$ cat config.mk
export PLATFORM = ihp-sg13g2
export DESIGN_NAME = vec_exec_unit
export DESIGN_NICKNAME = d
export VERILOG_FILES = /design/src/rtl/vec_exec_unit.sv
export SDC_FILE = /design/constraint.sdc
export NUM_CORES = 1
export LEC_CHECK = 0
export BUFFER_PORTS_ARGS = -buffer_cell sg13g2_buf_4
export CAP_MARGIN = 5
export CORE_MARGIN = 22
export CORE_UTILIZATION = 60
export DETAILED_ROUTE_END_ITERATION = 12
export HOLD_SLACK_MARGIN = 0.05
export PLACE_DENSITY = 0.82
export SYNTH_ARGS = -nofsm -noshare
export SYNTH_HDL_FRONTEND = slang
export SYNTH_SLANG_ARGS = --single-unit
$ cat constraint.sdc
create_clock -name clk -period 2.6 [get_ports clk]
set_input_delay 0.26 -clock clk [delete_from_list [all_inputs] [get_ports clk]]
set_output_delay 0.26 -clock clk [all_outputs]
set_load 0.02 [all_outputs]
$ cat src/rtl/vec_exec_unit.sv
// vec_exec_unit: execute stage behind the ALU control decoder.
// Scalar ops, vector broadcast and vector+vector add finish in one cycle.
// Vector-by-scalar multiply runs one lane per cycle. Vector-by-scalar
// divide uses a restoring divider that makes one quotient bit per cycle.
// Optional build macro VEC_EXEC_SAT_EN: ADD/MUL/sum saturate high and
// SUB saturates at zero instead of wrapping.
module vec_exec_unit #(
   parameter int unsigned LANES = 4,
   parameter int unsigned W     = 8
) (
   input  logic                 clk,
   input  logic                 rst_n,
   input  logic                 start,
   input  logic [2:0]           opALU,
   input  logic                 operALUe,
   input  logic                 operALUve,
   input  logic                 operSum,
   input  logic [W-1:0]         scalar_a,
   input  logic [W-1:0]         scalar_b,
   input  logic [LANES*W-1:0]   vec_a,
   input  logic [LANES*W-1:0]   vec_b,
   output logic                 ready,
   output logic                 done,
   output logic [W-1:0]         res_scalar,
   output logic [LANES*W-1:0]   res_vec,
   output logic                 div_zero
);

   localparam int unsigned LW = (LANES > 1) ? $clog2(LANES) : 1;
   localparam int unsigned BW = (W > 1) ? $clog2(W) : 1;

   localparam logic [2:0] OP_MOV   = 3'b000;
   localparam logic [2:0] OP_BCAST = 3'b001;
   localparam logic [2:0] OP_ADD   = 3'b010;
   localparam logic [2:0] OP_SUB   = 3'b011;
   localparam logic [2:0] OP_VMUL  = 3'b100;
   localparam logic [2:0] OP_VDIV  = 3'b110;
   localparam logic [2:0] OP_MUL   = 3'b111;

   typedef enum logic [1:0] {
      IDLE,
      VMUL,
      VDIV,
      DONE
   } state_t;

   state_t               state_q;
   logic                 ready_q;
   logic                 done_q;
   logic [W-1:0]         res_scalar_q;
   logic [LANES*W-1:0]   res_vec_q;
   logic                 div_zero_q;
   logic [LANES*W-1:0]   va_q;
   logic [W-1:0]         b_q;
   logic [LANES*W-1:0]   wv_q;
   logic [LW-1:0]        lane_q;
   logic [BW-1:0]        bit_q;
   logic [W-1:0]         rem_q;
   logic [W-1:0]         quo_q;

   logic [W-1:0]         scalar_d;
   logic [LANES*W-1:0]   vs_d;
   logic [LANES*W-1:0]   sum_d;
   logic [W-1:0]         mul_lane_d;
   logic [W:0]           trial_d;
   logic                 ge_d;
   logic [W-1:0]         rem_d;
   logic [W-1:0]         quo_d;
   logic [W-1:0]         lane_res_d;
   logic [LANES*W-1:0]   wv_d;
   logic [LW-1:0]        lane_d;
   logic                 last_lane_d;
   logic                 last_bit_d;

   function automatic logic [W-1:0] f_add(input logic [W-1:0] x, input logic [W-1:0] y);
`ifdef VEC_EXEC_SAT_EN
      logic [W:0] s;
      s = {1'b0, x} + {1'b0, y};
      return s[W] ? '1 : s[W-1:0];
`else
      return x + y;
`endif
   endfunction

   function automatic logic [W-1:0] f_sub(input logic [W-1:0] x, input logic [W-1:0] y);
`ifdef VEC_EXEC_SAT_EN
      return (x < y) ? '0 : x - y;
`else
      return x - y;
`endif
   endfunction

   function automatic logic [W-1:0] f_mul(input logic [W-1:0] x, input logic [W-1:0] y);
`ifdef VEC_EXEC_SAT_EN
      logic [2*W-1:0] p;
      p = {{W{1'b0}}, x} * {{W{1'b0}}, y};
      return (|p[2*W-1:W]) ? '1 : p[W-1:0];
`else
      return x * y;
`endif
   endfunction

   // Single-cycle results, per-lane multiply and one restoring-divide step
   always_comb begin
      scalar_d = '0;
      case (opALU)
         OP_MOV:  scalar_d = scalar_b;
         OP_ADD:  scalar_d = f_add(scalar_a, scalar_b);
         OP_SUB:  scalar_d = f_sub(scalar_a, scalar_b);
         OP_MUL:  scalar_d = f_mul(scalar_a, scalar_b);
         default: scalar_d = '0;
      endcase

      vs_d  = '0;
      sum_d = '0;
      for (int unsigned i = 0; i < LANES; i++) begin
         if (opALU == OP_BCAST) begin
            vs_d[i*W +: W] = scalar_b;
         end
         sum_d[i*W +: W] = f_add(vec_a[i*W +: W], vec_b[i*W +: W]);
      end

      mul_lane_d = f_mul(va_q[lane_q*W +: W], b_q);

      // Shift the next dividend bit into the partial remainder and try
      // subtracting the divisor; the quotient bit replaces the shifted-out bit
      trial_d = {rem_q, quo_q[W-1]};
      ge_d    = (trial_d >= {1'b0, b_q});
      rem_d   = ge_d ? W'(trial_d - {1'b0, b_q}) : trial_d[W-1:0];
      quo_d   = {quo_q[W-2:0], ge_d};

      lane_res_d = (state_q == VDIV) ? quo_d : mul_lane_d;
      wv_d       = wv_q;
      wv_d[lane_q*W +: W] = lane_res_d;

      lane_d      = lane_q + 1'b1;
      last_lane_d = (lane_q == LW'(LANES - 1));
      last_bit_d  = (bit_q == BW'(W - 1));
   end

   // Control FSM with registered handshake and result registers
   always_ff @(posedge clk or negedge rst_n) begin
      if (!rst_n) begin
         state_q      <= IDLE;
         ready_q      <= 1'b1;
         done_q       <= 1'b0;
         res_scalar_q <= '0;
         res_vec_q    <= '0;
         div_zero_q   <= 1'b0;
         va_q         <= '0;
         b_q          <= '0;
         wv_q         <= '0;
         lane_q       <= '0;
         bit_q        <= '0;
         rem_q        <= '0;
         quo_q        <= '0;
      end else begin
         case (state_q)
            IDLE: begin
               if (start) begin
                  ready_q    <= 1'b0;
                  div_zero_q <= 1'b0;
                  state_q    <= DONE;
                  done_q     <= 1'b1;
                  if (operALUe) begin
                     res_scalar_q <= scalar_d;
                  end else if (operALUve) begin
                     if (opALU == OP_VMUL) begin
                        va_q    <= vec_a;
                        b_q     <= scalar_b;
                        lane_q  <= '0;
                        state_q <= VMUL;
                        done_q  <= 1'b0;
                     end else if (opALU == OP_VDIV) begin
                        if (scalar_b == '0) begin
                           res_vec_q  <= '1;
                           div_zero_q <= 1'b1;
                        end else begin
                           va_q    <= vec_a;
                           b_q     <= scalar_b;
                           quo_q   <= vec_a[W-1:0];
                           rem_q   <= '0;
                           lane_q  <= '0;
                           bit_q   <= '0;
                           state_q <= VDIV;
                           done_q  <= 1'b0;
                        end
                     end else begin
                        res_vec_q <= vs_d;
                     end
                  end else if (operSum) begin
                     res_vec_q <= sum_d;
                  end
               end
            end

            VMUL: begin
               wv_q <= wv_d;
               if (last_lane_d) begin
                  res_vec_q <= wv_d;
                  lane_q    <= '0;
                  state_q   <= DONE;
                  done_q    <= 1'b1;
               end else begin
                  lane_q <= lane_d;
               end
            end

            VDIV: begin
               if (last_bit_d) begin
                  // Lane finished: commit quotient, preload next lane's dividend
                  wv_q  <= wv_d;
                  quo_q <= va_q[lane_d*W +: W];
                  rem_q <= '0;
                  bit_q <= '0;
                  if (last_lane_d) begin
                     res_vec_q <= wv_d;
                     lane_q    <= '0;
                     state_q   <= DONE;
                     done_q    <= 1'b1;
                  end else begin
                     lane_q <= lane_d;
                  end
               end else begin
                  rem_q <= rem_d;
                  quo_q <= quo_d;
                  bit_q <= bit_q + 1'b1;
               end
            end

            DONE: begin
               done_q  <= 1'b0;
               ready_q <= 1'b1;
               state_q <= IDLE;
            end

            default: begin
               state_q <= IDLE;
               ready_q <= 1'b1;
               done_q  <= 1'b0;
            end
         endcase
      end
   end

   assign ready      = ready_q;
   assign done       = done_q;
   assign res_scalar = res_scalar_q;
   assign res_vec    = res_vec_q;
   assign div_zero   = div_zero_q;

endmodule
==> results of run 1 <==
-- flip-flops by register name, summed over array words and instances (netlist names), 2 cells and up --
register    cells
lane_q          2
res_vec        32
state_q         2
rem_q           8
va_q           32
wv_q           29
b_q             8
bit_q           3
quo_q           8
res_scalar      8
-- worst reg2reg max path, delay by kind of cell (launching register included) --
kind            cells  stage delay [ns]
xor+xnor            5             0.77
mux                 3             0.63
flops               1             0.30
simple gates        2             0.29
buf+inv             1             0.19
compound gates      1             0.16
-- what timing repair did --
item,in CTS,in global routing
setup buffers,0,6
gates resized for setup,0,4
endpoints found under the hold margin,0,0
endpoints found under the setup margin,0,11
-- where the power goes --
part	internal [W]	total (W)	switching, W
clock	0.00183	0.00262	0.000786
combinational	0.00206	0.00489	0.00284
sequential	0.00404	0.00450	0.000455
total	0.00793	0.0120	0.00408
-- placed cells by master, fill, tap and decap left out, types with 54 or more instances in the layout --
cell	netlist	final
a21oi_1	95	95
buf_1	78	105
buf_4	6	132
dfrbpq_1	135	135
inv_1	47	54
mux2_1	56	56
nand2_1	190	190
nor2_1	101	101
o21ai_1	199	199
xnor2_1	140	140
-- through the flow --
step	total power (W)	TNS (ns)
6_report	0.01201	0
5_1_grt	0.01255	-0.07314
4_1_cts	0.01188	0
3_5_place_dp	0.009231	0
3_3_place_gp	0.009097	0
2_1_floorplan	0.007717	0
-- cell type report --
class                           instances  area, um^2  area share
Clock inverter                          7       38.10    0.001688
Timing Repair Buffer                  248        2778      0.1230
Inverter                               47       255.8     0.01133
Sequential cell                       135        6613      0.2929
Multi-Input combinational cell       1067       11390      0.5044
Clock buffer                           49        1504     0.06662
-- how the worst max path moves through the flow --
| stage | from | end | cells past startpoint |
|---|---|---|---|
| 2_1_floorplan | lane_q[0] | wv_q[14] | 13 |
| 3_3_place_gp | lane_q[0] | res_vec[20] | 15 |
| 3_5_place_dp | lane_q[0] | wv_q[23] | 12 |
| 4_1_cts | lane_q[0] | res_vec[20] | 15 |
| 5_1_grt | lane_q[0] | res_vec[20] | 15 |
| 6_report | lane_q[0] | wv_q[22] | 12 |
-- cell families after synthesis --
kind of cell / synth area share
AO/OA/AOI/OAI: 0.1759
flip-flops: 0.3455
AND/OR/NAND/NOR: 0.1996
buffers and inverters: 0.05962
multiplexers: 0.08597
XOR/XNOR: 0.1335
-- routing by layer --
layer | vias up | wire length (um) | global-route usage
Metal3 | 549 | 19800 | 0.1868
Metal4 | 20 | 3582 | 0.003086
Metal1 | 5106 | - | -
Metal5 | - | 302 | 0.002277
Metal2 | 4837 | 22540 | 0.3164
==> flow_summary.json, run 1 <==
{
  "layout_area_overhead_pct": 17.94,
  "diodes": 0,
  "dominantRegCellSynth": "dfrbpq_1",
  "floorplan.die_area_mm2": 0.04956,
  "hold-worst-slack_ns": 0.08727,
  "holdBufCountCts": 0,
  "dpl.cell_count": 1491,
  "crit_path_start_kind": "register",
  "grt_usage": 0.1234,
  "clock_tree_skew_after_final_layout_ns": 0.01897,
  "max-cap-violations": 0,
  "dp_worst_setup_slack_ns": 0.1745,
  "violations_in_the_final_reports": "max-fanout violations",
  "cts_sinks": 135,
  "critPathTopFamily": "XOR/XNOR gates",
  "detail-route-antenna-nets": 0,
  "fillCellCount": 1446,
  "yosys.cell_types.count": 38,
  "numCtsBuffers": 49,
  "synth.yosys.warnings": 1,
  "r2r_setup_slack_ns": 0.13,
  "hold_path_startpoint": "vec_a[15]",
  "route.vias.total": 10510,
  "layout.core_utilization": 0.7137,
  "ff2ff_path_depth": 12,
  "rows": 47,
  "hold_path_depth": 2,
  "crit_path_cells": "buf_1, mux4_1, nand2_1, a21o_2, xor2_1, xnor2_1, xnor2_1, and3_1, xnor2_1, xnor2_1, mux2_2, mux2_1",
  "path_class": "reg2reg",
  "crit_path_end_kind": "register",
  "maximum_number_of_pins_on_one_net_before_global_route_repair": 17,
  "finalCriticalPeriod_ns": 2.469,
  "yosysSeqAreaShare": 0.3455,
  "p_leak_nw": 739.5,
  "synth_nets": 1442,
  "cts_tree": "done",
  "synth.avg_cell_area_um2": 14.15,
  "status": "finished, violations left",
  "final_area_mm2": 0.02258,
  "floorplan.initialDensity": 0.6051,
  "cts.root.buffer_cell": "buf_8",
  "remaining_drc_errors": 0,
  "required_ns": 2.85,
  "grt_pass1_wl_um": 69600,
  "timing.critical_path.arrival_ns": 2.71,
  "initialDrtViolationCount": 731,
  "floorplan.io_pins": 132,
  "cts.clk_slew.worst_paths_ns": 0.03,
  "synth_top_area_cell": "dfrbpq_1",
  "drt-total-wl_um": 46220,
  "final_cells": 1553,
  "least_setup_slack_across_all_paths_after_layout_ns": 0.1310,
  "nNetsFinal": 1637,
  "wl_per_cell_um": 29.76,
  "min_path_type": "in2reg",
  "synth_top_area_share": 0.3455,
  "worst_r2r_endpoint": "wv_q[22]",
  "antenna_violations_before_repair": 0,
  "critPathSlowestCell": "mux4_1",
  "firstDrtPassIters": 5,
  "powerDensity_mw_per_mm2": 531.8,
  "max_fanout_violation_count": 1,
  "drive_gt1_frac": 0.1294,
  "synth_cells": 1353,
  "timing.critical_path.slowest_cell_delay_ns": 0.33,
  "cts_max_path_buffers": 3,
  "hold_violations": 0,
  "syn_area_mm2": 0.01914,
  "synth_most_common_cell": "o21ai_1",
  "post_synthesis_register_bit_count": 135,
  "worstHoldEndpoint": "va_q[15]",
  "worstSkewPairLatency_ns": 0.38,
  "critical-path-top-cell-by-count": "xnor2_1",
  "setup-violations-final": 0,
  "ys_top_cells_by_area": "dfrbpq_1 (35%), xnor2_1 (11%), o21ai_1 (9.4%)",
  "tap_cells": 0,
  "floorplan.die.width_um": 222.6,
  "placedInstanceArea_mm2": 0.02098,
  "area_inside_the_core_boundary_mm2": 0.03164,
  "final_min_period_over_clock_period": 0.9496,
  "fmax_mhz": 405.0,
  "cp.buffers_inverters": 1,
  "place.gp.congestion": 0.5597,
  "io_buffer_count": 131,
  "power.ir.vdd_worst_mv": 14.51,
  "worst_tran_pin_value_ns": 0.6204,
  "number_of_pins_exceeding_their_max_slew_limit_in_the_final_report": 0,
  "die_y_um": 222.6,
  "h-tree-depth": 5,
  "dp.final_hpwl_um": 37000,
  "reg2reg_from": "lane_q[0]",
  "leading_cell_types_by_count_after_synthesis": "o21ai_1 (199), nand2_1 (190), xnor2_1 (140), dfrbpq_1 (135), nor2_1 (101)",
  "number_of_global_route_vias_before_repair": 9876,
  "vias_per_cell": 6.769,
  "cp_max_fo": 7,
  "grt_overflow": 0,
  "maxSlewHeadroom": 0.7526
}
Note: power is estimated with default switching activity, not from simulation.
==> inputs of run 2 (changes only) <==
--- a/config.mk
+++ b/config.mk
@@ -7,7 +7,6 @@
 export LEC_CHECK = 0
 export BUFFER_PORTS_ARGS = -buffer_cell sg13g2_buf_4
 export CAP_MARGIN = 5
-export CORE_MARGIN = 22
 export CORE_UTILIZATION = 60
 export DETAILED_ROUTE_END_ITERATION = 12
 export HOLD_SLACK_MARGIN = 0.05
==> constraint.sdc (replaced) <==
create_clock -name clk -period 3 [get_ports clk]
set_input_delay 0.3 -clock clk [delete_from_list [all_inputs] [get_ports clk]]
set_output_delay 0.3 -clock clk [all_outputs]
set_load 0.02 [all_outputs]
==> run 2 against run 1 <==
Non-clock buffer count shrank 16. Clock power is 13% lower. Via count fell by 2.1%. Sequential share of layout area grew 0.17 points. The flow still finishes with violations (max-fanout violations). Largest cell class unchanged. Maximum frequency is 6.0% lower. Sequential power is 13% lower.
==> flow_summary.json, run 2 (synthesis gave the netlist of run 1 again) <==
{
  "diodes": 0,
  "comb_power_share": 0.404,
  "worst_tran_pin_value_ns": 0.5734,
  "status": "finished, violations left",
  "cts_sinks": 135,
  "cts.root.buffer_cell": "buf_8",
  "h-tree-depth": 5,
  "io_buffer_count": 131,
  "p_leak_nw": 701.3,
  "vias_per_cell": 6.692,
  "floorplan.die.width_um": 213.6,
  "powerDensity_mw_per_mm2": 462.1,
  "rows": 46,
  "path_class": "reg2reg",
  "multiInputGateArea_mm2": 0.01139,
  "r2r_setup_slack_ns": 0.37,
  "clock_tree_skew_after_final_layout_ns": 0.008694,
  "layout_common_cells": "o21ai_1 (199), nand2_1 (190), xnor2_1 (140)",
  "detail-route-antenna-nets": 0,
  "post-cts-setup-buffers": 0,
  "area_inside_the_core_boundary_mm2": 0.03096,
  "hold-worst-slack_ns": 0.1329,
  "tap_cells": 0,
  "route.vias.total": 10290,
  "wl_per_cell_um": 30.06,
  "grt_pass1_wl_um": 70620,
  "maxSlewHeadroom": 0.7713,
  "cp_max_fo": 7,
  "dp.final_hpwl_um": 36250,
  "holdBufCountCts": 0,
  "floorplan.die_area_mm2": 0.04564,
  "timing.critical_path.arrival_ns": 2.84,
  "die_y_um": 213.6,
  "layout_commonest_cell": "o21ai_1",
  "power.clock.fraction": 0.219,
  "setup-violations-final": 0,
  "firstDrtPassIters": 5,
  "max_fanout_violation_count": 1,
  "hold_path_startpoint": "vec_a[15]",
  "worstSkewPairLatency_ns": 0.37,
  "global_route.usage.metal3": 0.2129,
  "seq_power_share": 0.377,
  "numCtsBuffers": 49,
  "metal2_usage": 0.3308,
  "violations_in_the_final_reports": "max-fanout violations",
  "layout_area_overhead_pct": 17.28,
  "floorplan.io_pins": 132,
  "finalCriticalPeriod_ns": 2.628,
  "required_ns": 3.22,
  "grt_usage": 0.1345,
  "rsz0062_at_grt": "false",
  "maximum_number_of_pins_on_one_net_before_global_route_repair": 17,
  "total_switching_power_w": 0.003544,
  "reg2reg_from": "lane_q[0]",
  "drive_gt1_frac": 0.1269,
  "initialDrtViolationCount": 872,
  "fillCellCount": 1400,
  "drt-total-wl_um": 46210,
  "gr-usage-metal4": 0.004943,
  "fmax_mhz": 380.6,
  "cts_max_path_buffers": 3,
  "crit_path_start_kind": "register",
  "internal_power_w": 0.006830,
  "final.setup.tns_ns": 0,
  "antenna_violations_before_repair": 0,
  "final-seq-area_mm2": 0.006613,
  "place.gp.congestion": 0.5627,
  "floorplan.initialDensity": 0.6182,
  "final_min_period_over_clock_period": 0.8759,
  "power.ir.vdd_worst_mv": 9.009,
  "max-cap-violations": 0,
  "cts.clk_slew.worst_paths_ns": 0.03,
  "switching_share": 0.3416,
  "grt_overflow": 0,
  "grt.busiest_layer": "Metal2",
  "crit_path_end_kind": "register",
  "cts_tree": "done",
  "number_of_global_route_vias_before_repair": 9994,
  "cts.repair.resized": 0,
  "remaining_drc_errors": 0,
  "number_of_pins_exceeding_their_max_slew_limit_in_the_final_report": 0,
  "min_path_type": "in2reg",
  "hold_violations": 0,
  "nNetsFinal": 1621,
  "worst_setup_path_startpoint": "lane_q[0]"
}
[run 2: cell count changes in the layout (fill, tap and decap cells not counted)]
| cell | change |
|---|---|
| buf_2 | -6 |
| buf_1 | -10 |
[run 2: per-stage QoR]
step / power (W) / instance area, um^2 / setup WS (ns) / util / cells
finish: 0.01037 / 22450 / 0.3723 / 0.7251 / 1537
global route: 0.01084 / 22450 / 0.2246 / 0.7251 / 1537
CTS: 0.01029 / 22450 / 0.4419 / 0.7251 / 1537
detailed placement: 0.007982 / 20910 / 0.4717 / 0.6753 / 1481
global placement: 0.007855 / 20910 / 0.5552 / 0.6753 / 1481
floorplan: 0.006688 / 19140 / 0.9336 / - / 1353
[run 2: per-layer routing]
| layer | share of wire | wire, um |
|---|---|---|
| Metal5 | 0.0042 | 196 |
| Metal2 | 0.49 | 22560 |
| Metal4 | 0.065 | 3000 |
| Metal3 | 0.44 | 20440 |
[run 2: path summary, 6_finish.rpt]
| path | to | cells past startpoint |
|---|---|---|
| min reg2reg | wv_q[10] | 2 |
| max reg2reg | res_vec[21] | 12 |
| max | res_vec[21] | 12 |
| min | va_q[15] | 2 |
| min in group asynchronous | res_vec[25] | 1 |
| max in group asynchronous | va_q[2] | 5 |
[run 2: area by class of cell]
cell class | instances | area share
clock buffer | 49 | 0.06700
timing repair buffer | 232 | 0.1181
clock inverter | 7 | 0.001697
multi-input combinational | 1067 | 0.5073
inverter | 47 | 0.01139
sequential | 135 | 0.2946
[run 2: worst max-delay path, stage by stage, from the launching register on]
cell and delay, ns:
dfrbpq_1 0.22, buf_2 0.18, buf_1 0.22, mux4_1 0.35, nand2_1 0.09, xnor2_1 0.10, xor2_1 0.17, xnor2_1 0.17
xnor2_1 0.19, xor2_1 0.12, o21ai_1 0.33, a21oi_1 0.15, a221oi_1 0.16
[run 2: power by group through the flow]
stage          Combinational (W)  Sequential (W)  Clock [W]
3_3_place_gp             0.00395         0.00390          0
5_1_grt                  0.00452         0.00397    0.00234
6_report                 0.00419         0.00392    0.00227
4_1_cts                  0.00412         0.00391    0.00226
3_5_place_dp             0.00406         0.00392          0
2_1_floorplan            0.00284         0.00385          0
==> inputs of run 3 (changes only) <==
--- a/config.mk
+++ b/config.mk
@@ -5,12 +5,15 @@
 export SDC_FILE = /design/constraint.sdc
 export NUM_CORES = 1
 export LEC_CHECK = 0
+export ABC_AREA = 1
 export BUFFER_PORTS_ARGS = -buffer_cell sg13g2_buf_4
 export CAP_MARGIN = 5
-export CORE_UTILIZATION = 60
+export CELL_PAD_IN_SITES_DETAIL_PLACEMENT = 1
+export CELL_PAD_IN_SITES_GLOBAL_PLACEMENT = 2
+export CORE_UTILIZATION = 40
 export DETAILED_ROUTE_END_ITERATION = 12
 export HOLD_SLACK_MARGIN = 0.05
-export PLACE_DENSITY = 0.82
+export PLACE_DENSITY_LB_ADDON = 0.1
 export SYNTH_ARGS = -nofsm -noshare
 export SYNTH_HDL_FRONTEND = slang
 export SYNTH_SLANG_ARGS = --single-unit
==> run 3 against run 2 <==
The flow still finishes with violations (max-fanout violations). Hold slack improved by 0.0020 ns. Wire length rose by 16%. Design area increased by 1.6%. Register-to-register slack worse by 0.06 ns. Largest power group unchanged. Area after synthesis is 0.11% higher.
==> flow_summary.json, run 3 <==
{
  "powerDensity_mw_per_mm2": 487.7,
  "synth.yosys.warnings": 1,
  "floorplan.io_pins": 132,
  "metal3_wirelength_um": 25840,
  "floorplan.initialDensity": 0.4073,
  "synth_nets": 1629,
  "cts_sinks": 138,
  "ys_top_cells_by_area": "dfrbpq_1 (35%), nand2_1 (11%), o21ai_1 (7.1%)",
  "yosys.cell_types.count": 33,
  "finalCriticalPeriod_ns": 2.693,
  "timing.critical_path.arrival_ns": 2.92,
  "switching_share": 0.3722,
  "p_leak_nw": 1470,
  "combinational_family_with_the_most_area_after_synthesis": "simple AND/OR/NAND/NOR gates",
  "post_synthesis_register_bit_count": 138,
  "placedInstanceArea_mm2": 0.02120,
  "drt-total-wl_um": 53820,
  "mux_contribution_to_synthesized_area": 0.01704,
  "wl_metal2_um": 26950,
  "remaining_drc_errors": 0,
  "worst_r2r_endpoint": "res_vec[22]",
  "h-tree-depth": 5,
  "firstDrtPassIters": 5,
  "min_path_type": "in2reg",
  "synth-simple-area-share": 0.2762,
  "grt_usage": 0.1105,
  "crit_path_end": "res_vec[22]",
  "reg2reg_from": "lane_q[1]",
  "syn_area_mm2": 0.01917,
  "cts_max_path_buffers": 3,
  "area_inside_the_core_boundary_mm2": 0.04706,
  "violations_in_the_final_reports": "max-fanout violations",
  "r2r_setup_slack_ns": 0.31,
  "detail-route-antenna-nets": 0,
  "worst_tran_pin_value_ns": 0.6659,
  "ff2ff_path_depth": 25,
  "final_area_mm2": 0.02282,
  "crit_path_start_kind": "register",
  "route.vias.total": 10700,
  "cts.root.buffer_cell": "buf_8",
  "layout_area_overhead_pct": 19.05,
  "synth_compound_area_frac": 0.1683,
  "required_ns": 3.23,
  "comb_power_share": 0.420,
  "internal_power_w": 0.006984,
  "clock_tree_skew_after_final_layout_ns": 0.01338,
  "final_min_period_over_clock_period": 0.8975,
  "number_of_pins_exceeding_their_max_slew_limit_in_the_final_report": 0,
  "number_of_global_route_vias_before_repair": 11470,
  "wl_metal4_um": 999,
  "setup-violations-final": 0,
  "place.gp.congestion": 0.5640,
  "wl_per_cell_um": 30.43,
  "synth_top_area_share": 0.3528,
  "hold_path_startpoint": "vec_a[13]",
  "maximum_number_of_pins_on_one_net_before_global_route_repair": 17,
  "die_y_um": 253.9,
  "drive_gt1_frac": 0.1317,
  "synth.avg_cell_area_um2": 12.45,
  "antenna_violations_before_repair": 0,
  "max-cap-violations": 0,
  "cts_tree": "done",
  "maxSlewHeadroom": 0.7344,
  "floorplan.die.width_um": 253.9,
  "vias_per_cell": 6.046,
  "layout_commonest_cell": "nand2_1",
  "fmax_mhz": 371.4,
  "dominantRegCellSynth": "dfrbpq_1",
  "synth_cells": 1540,
  "layout_common_cells": "nand2_1 (287), inv_1 (204), o21ai_1 (151)",
  "final.setup.tns_ns": 0,
  "rsz0062_at_grt": "false",
  "dp.final_hpwl_um": 43940,
  "leading_cell_types_by_count_after_synthesis": "nand2_1 (288), inv_1 (194), o21ai_1 (151), nor2_1 (141), dfrbpq_1 (138)",
  "cts.clk_slew.worst_paths_ns": 0.03,
  "synth_top_area_cell": "dfrbpq_1",
  "post_synth_xor_area_fraction": 0.09695,
  "power.clock.fraction": 0.209,
  "path_class": "reg2reg",
  "seq_power_share": 0.370,
  "yosysSeqAreaShare": 0.3528,
  "worstSkewPairLatency_ns": 0.37,
  "grt_pass1_wl_um": 81750,
  "nNetsFinal": 1850,
  "hold_violations": 0,
  "grt_overflow": 0,
  "diodes": 0,
  "floorplan.die_area_mm2": 0.06446,
  "total_switching_power_w": 0.004142,
  "initialDrtViolationCount": 486,
  "worst_setup_path_startpoint": "lane_q[1]",
  "max_fanout_violation_count": 1,
  "power.ir.vdd_worst_mv": 19.09,
  "numCtsBuffers": 49,
  "io_buffer_count": 131,
  "rows": 57,
  "synth_most_common_cell": "nand2_1",
  "cp_max_fo": 8,
  "crit_path_end_kind": "register",
  "status": "finished, violations left",
  "tap_cells": 0
}
==> run 3: how the worst min path moves through the flow <==
stage / to / slack, ns / cells past startpoint
floorplan: bit_q[2] / 0.27 / 2
global placement: b_q[3] / 0.28 / 2
detailed placement: res_vec[23] / 0.29 / 2
CTS: va_q[13] / 0.11 / 3
global route: va_q[13] / 0.08 / 3
finish: va_q[13] / 0.13 / 3
==> run 3: area by class of cell <==
cell class / instances / area, um^2
sequential: 138 / 6764
timing repair buffer: 237 / 2684
multi-input combinational: 1137 / 10710
clock inverter: 10 / 54.43
clock buffer: 49 / 1504
inverter: 198 / 1100
fill: 3468 / 24240
==> run 3: cell families (layout without fill, tap and decap cells) <==
family          after synthesis  after routing
simple gates                658            658
compound gates              333            333
buf+inv                     265            494
flops                       138            138
xor+xnor                    128            128
mux                          18             18
==> run 3: repair_timing <==
item                       4_1_cts  5_1_grt
setup buffers                    0        6
gates resized for setup          0        4
hold buffers                     0        0
setup endpoints to repair        0       14
==> run 3: metal layers <==
metal | global-route usage | part of all wire
Metal2 | 0.2562 | 0.50
Metal4 | 0.0006050 | 0.019
Metal3 | 0.1912 | 0.48
Metal5 | 0 | 0.00067
==> run 3: metrics by stage <==
stage	setup slack (ns)	hold WS (ns)	cells	util	total power (W)
floorplan	0.8321	0.2716	1540	-	0.007055
global placement	0.2891	0.2811	1704	0.4506	0.008649
detailed placement	0.1547	0.2878	1704	0.4506	0.008760
CTS	0.1109	0.1088	1763	0.4837	0.01114
global route	0.03606	0.07744	1769	0.4849	0.01189
finish	0.3075	0.1349	1769	0.4849	0.01113
==> run 3: power by group through the flow <==
stage	Clock (W)	Combinational (W)	Sequential, W
2_1_floorplan	0	0.00297	0.00409
3_3_place_gp	0	0.00453	0.00412
6_report	0.00233	0.00468	0.00412
5_1_grt	0.00245	0.00526	0.00419
3_5_place_dp	0	0.00463	0.00413
4_1_cts	0.00234	0.00468	0.00412
==> run 3: worst max-delay path, stage by stage, from the launching register on <==
cell      delay, ns
dfrbpq_2       0.23
buf_1          0.13
nand3_1        0.06
nand2_1        0.10
nor2_2         0.16
nor2_2         0.11
nand2_2        0.06
inv_1          0.03
a21oi_1        0.12
nand2_1        0.13
nand3_1        0.09
nand3_1        0.14
buf_1          0.11
inv_1          0.05
nand3_1        0.11
nand3_1        0.09
nand2_2        0.06
nand2_1        0.05
nand2_2        0.07
xnor2_1        0.14
nand2_2        0.06
buf_1          0.14
nand3_1        0.12
nand3_1        0.06
nand2_1        0.06
o21ai_1        0.05
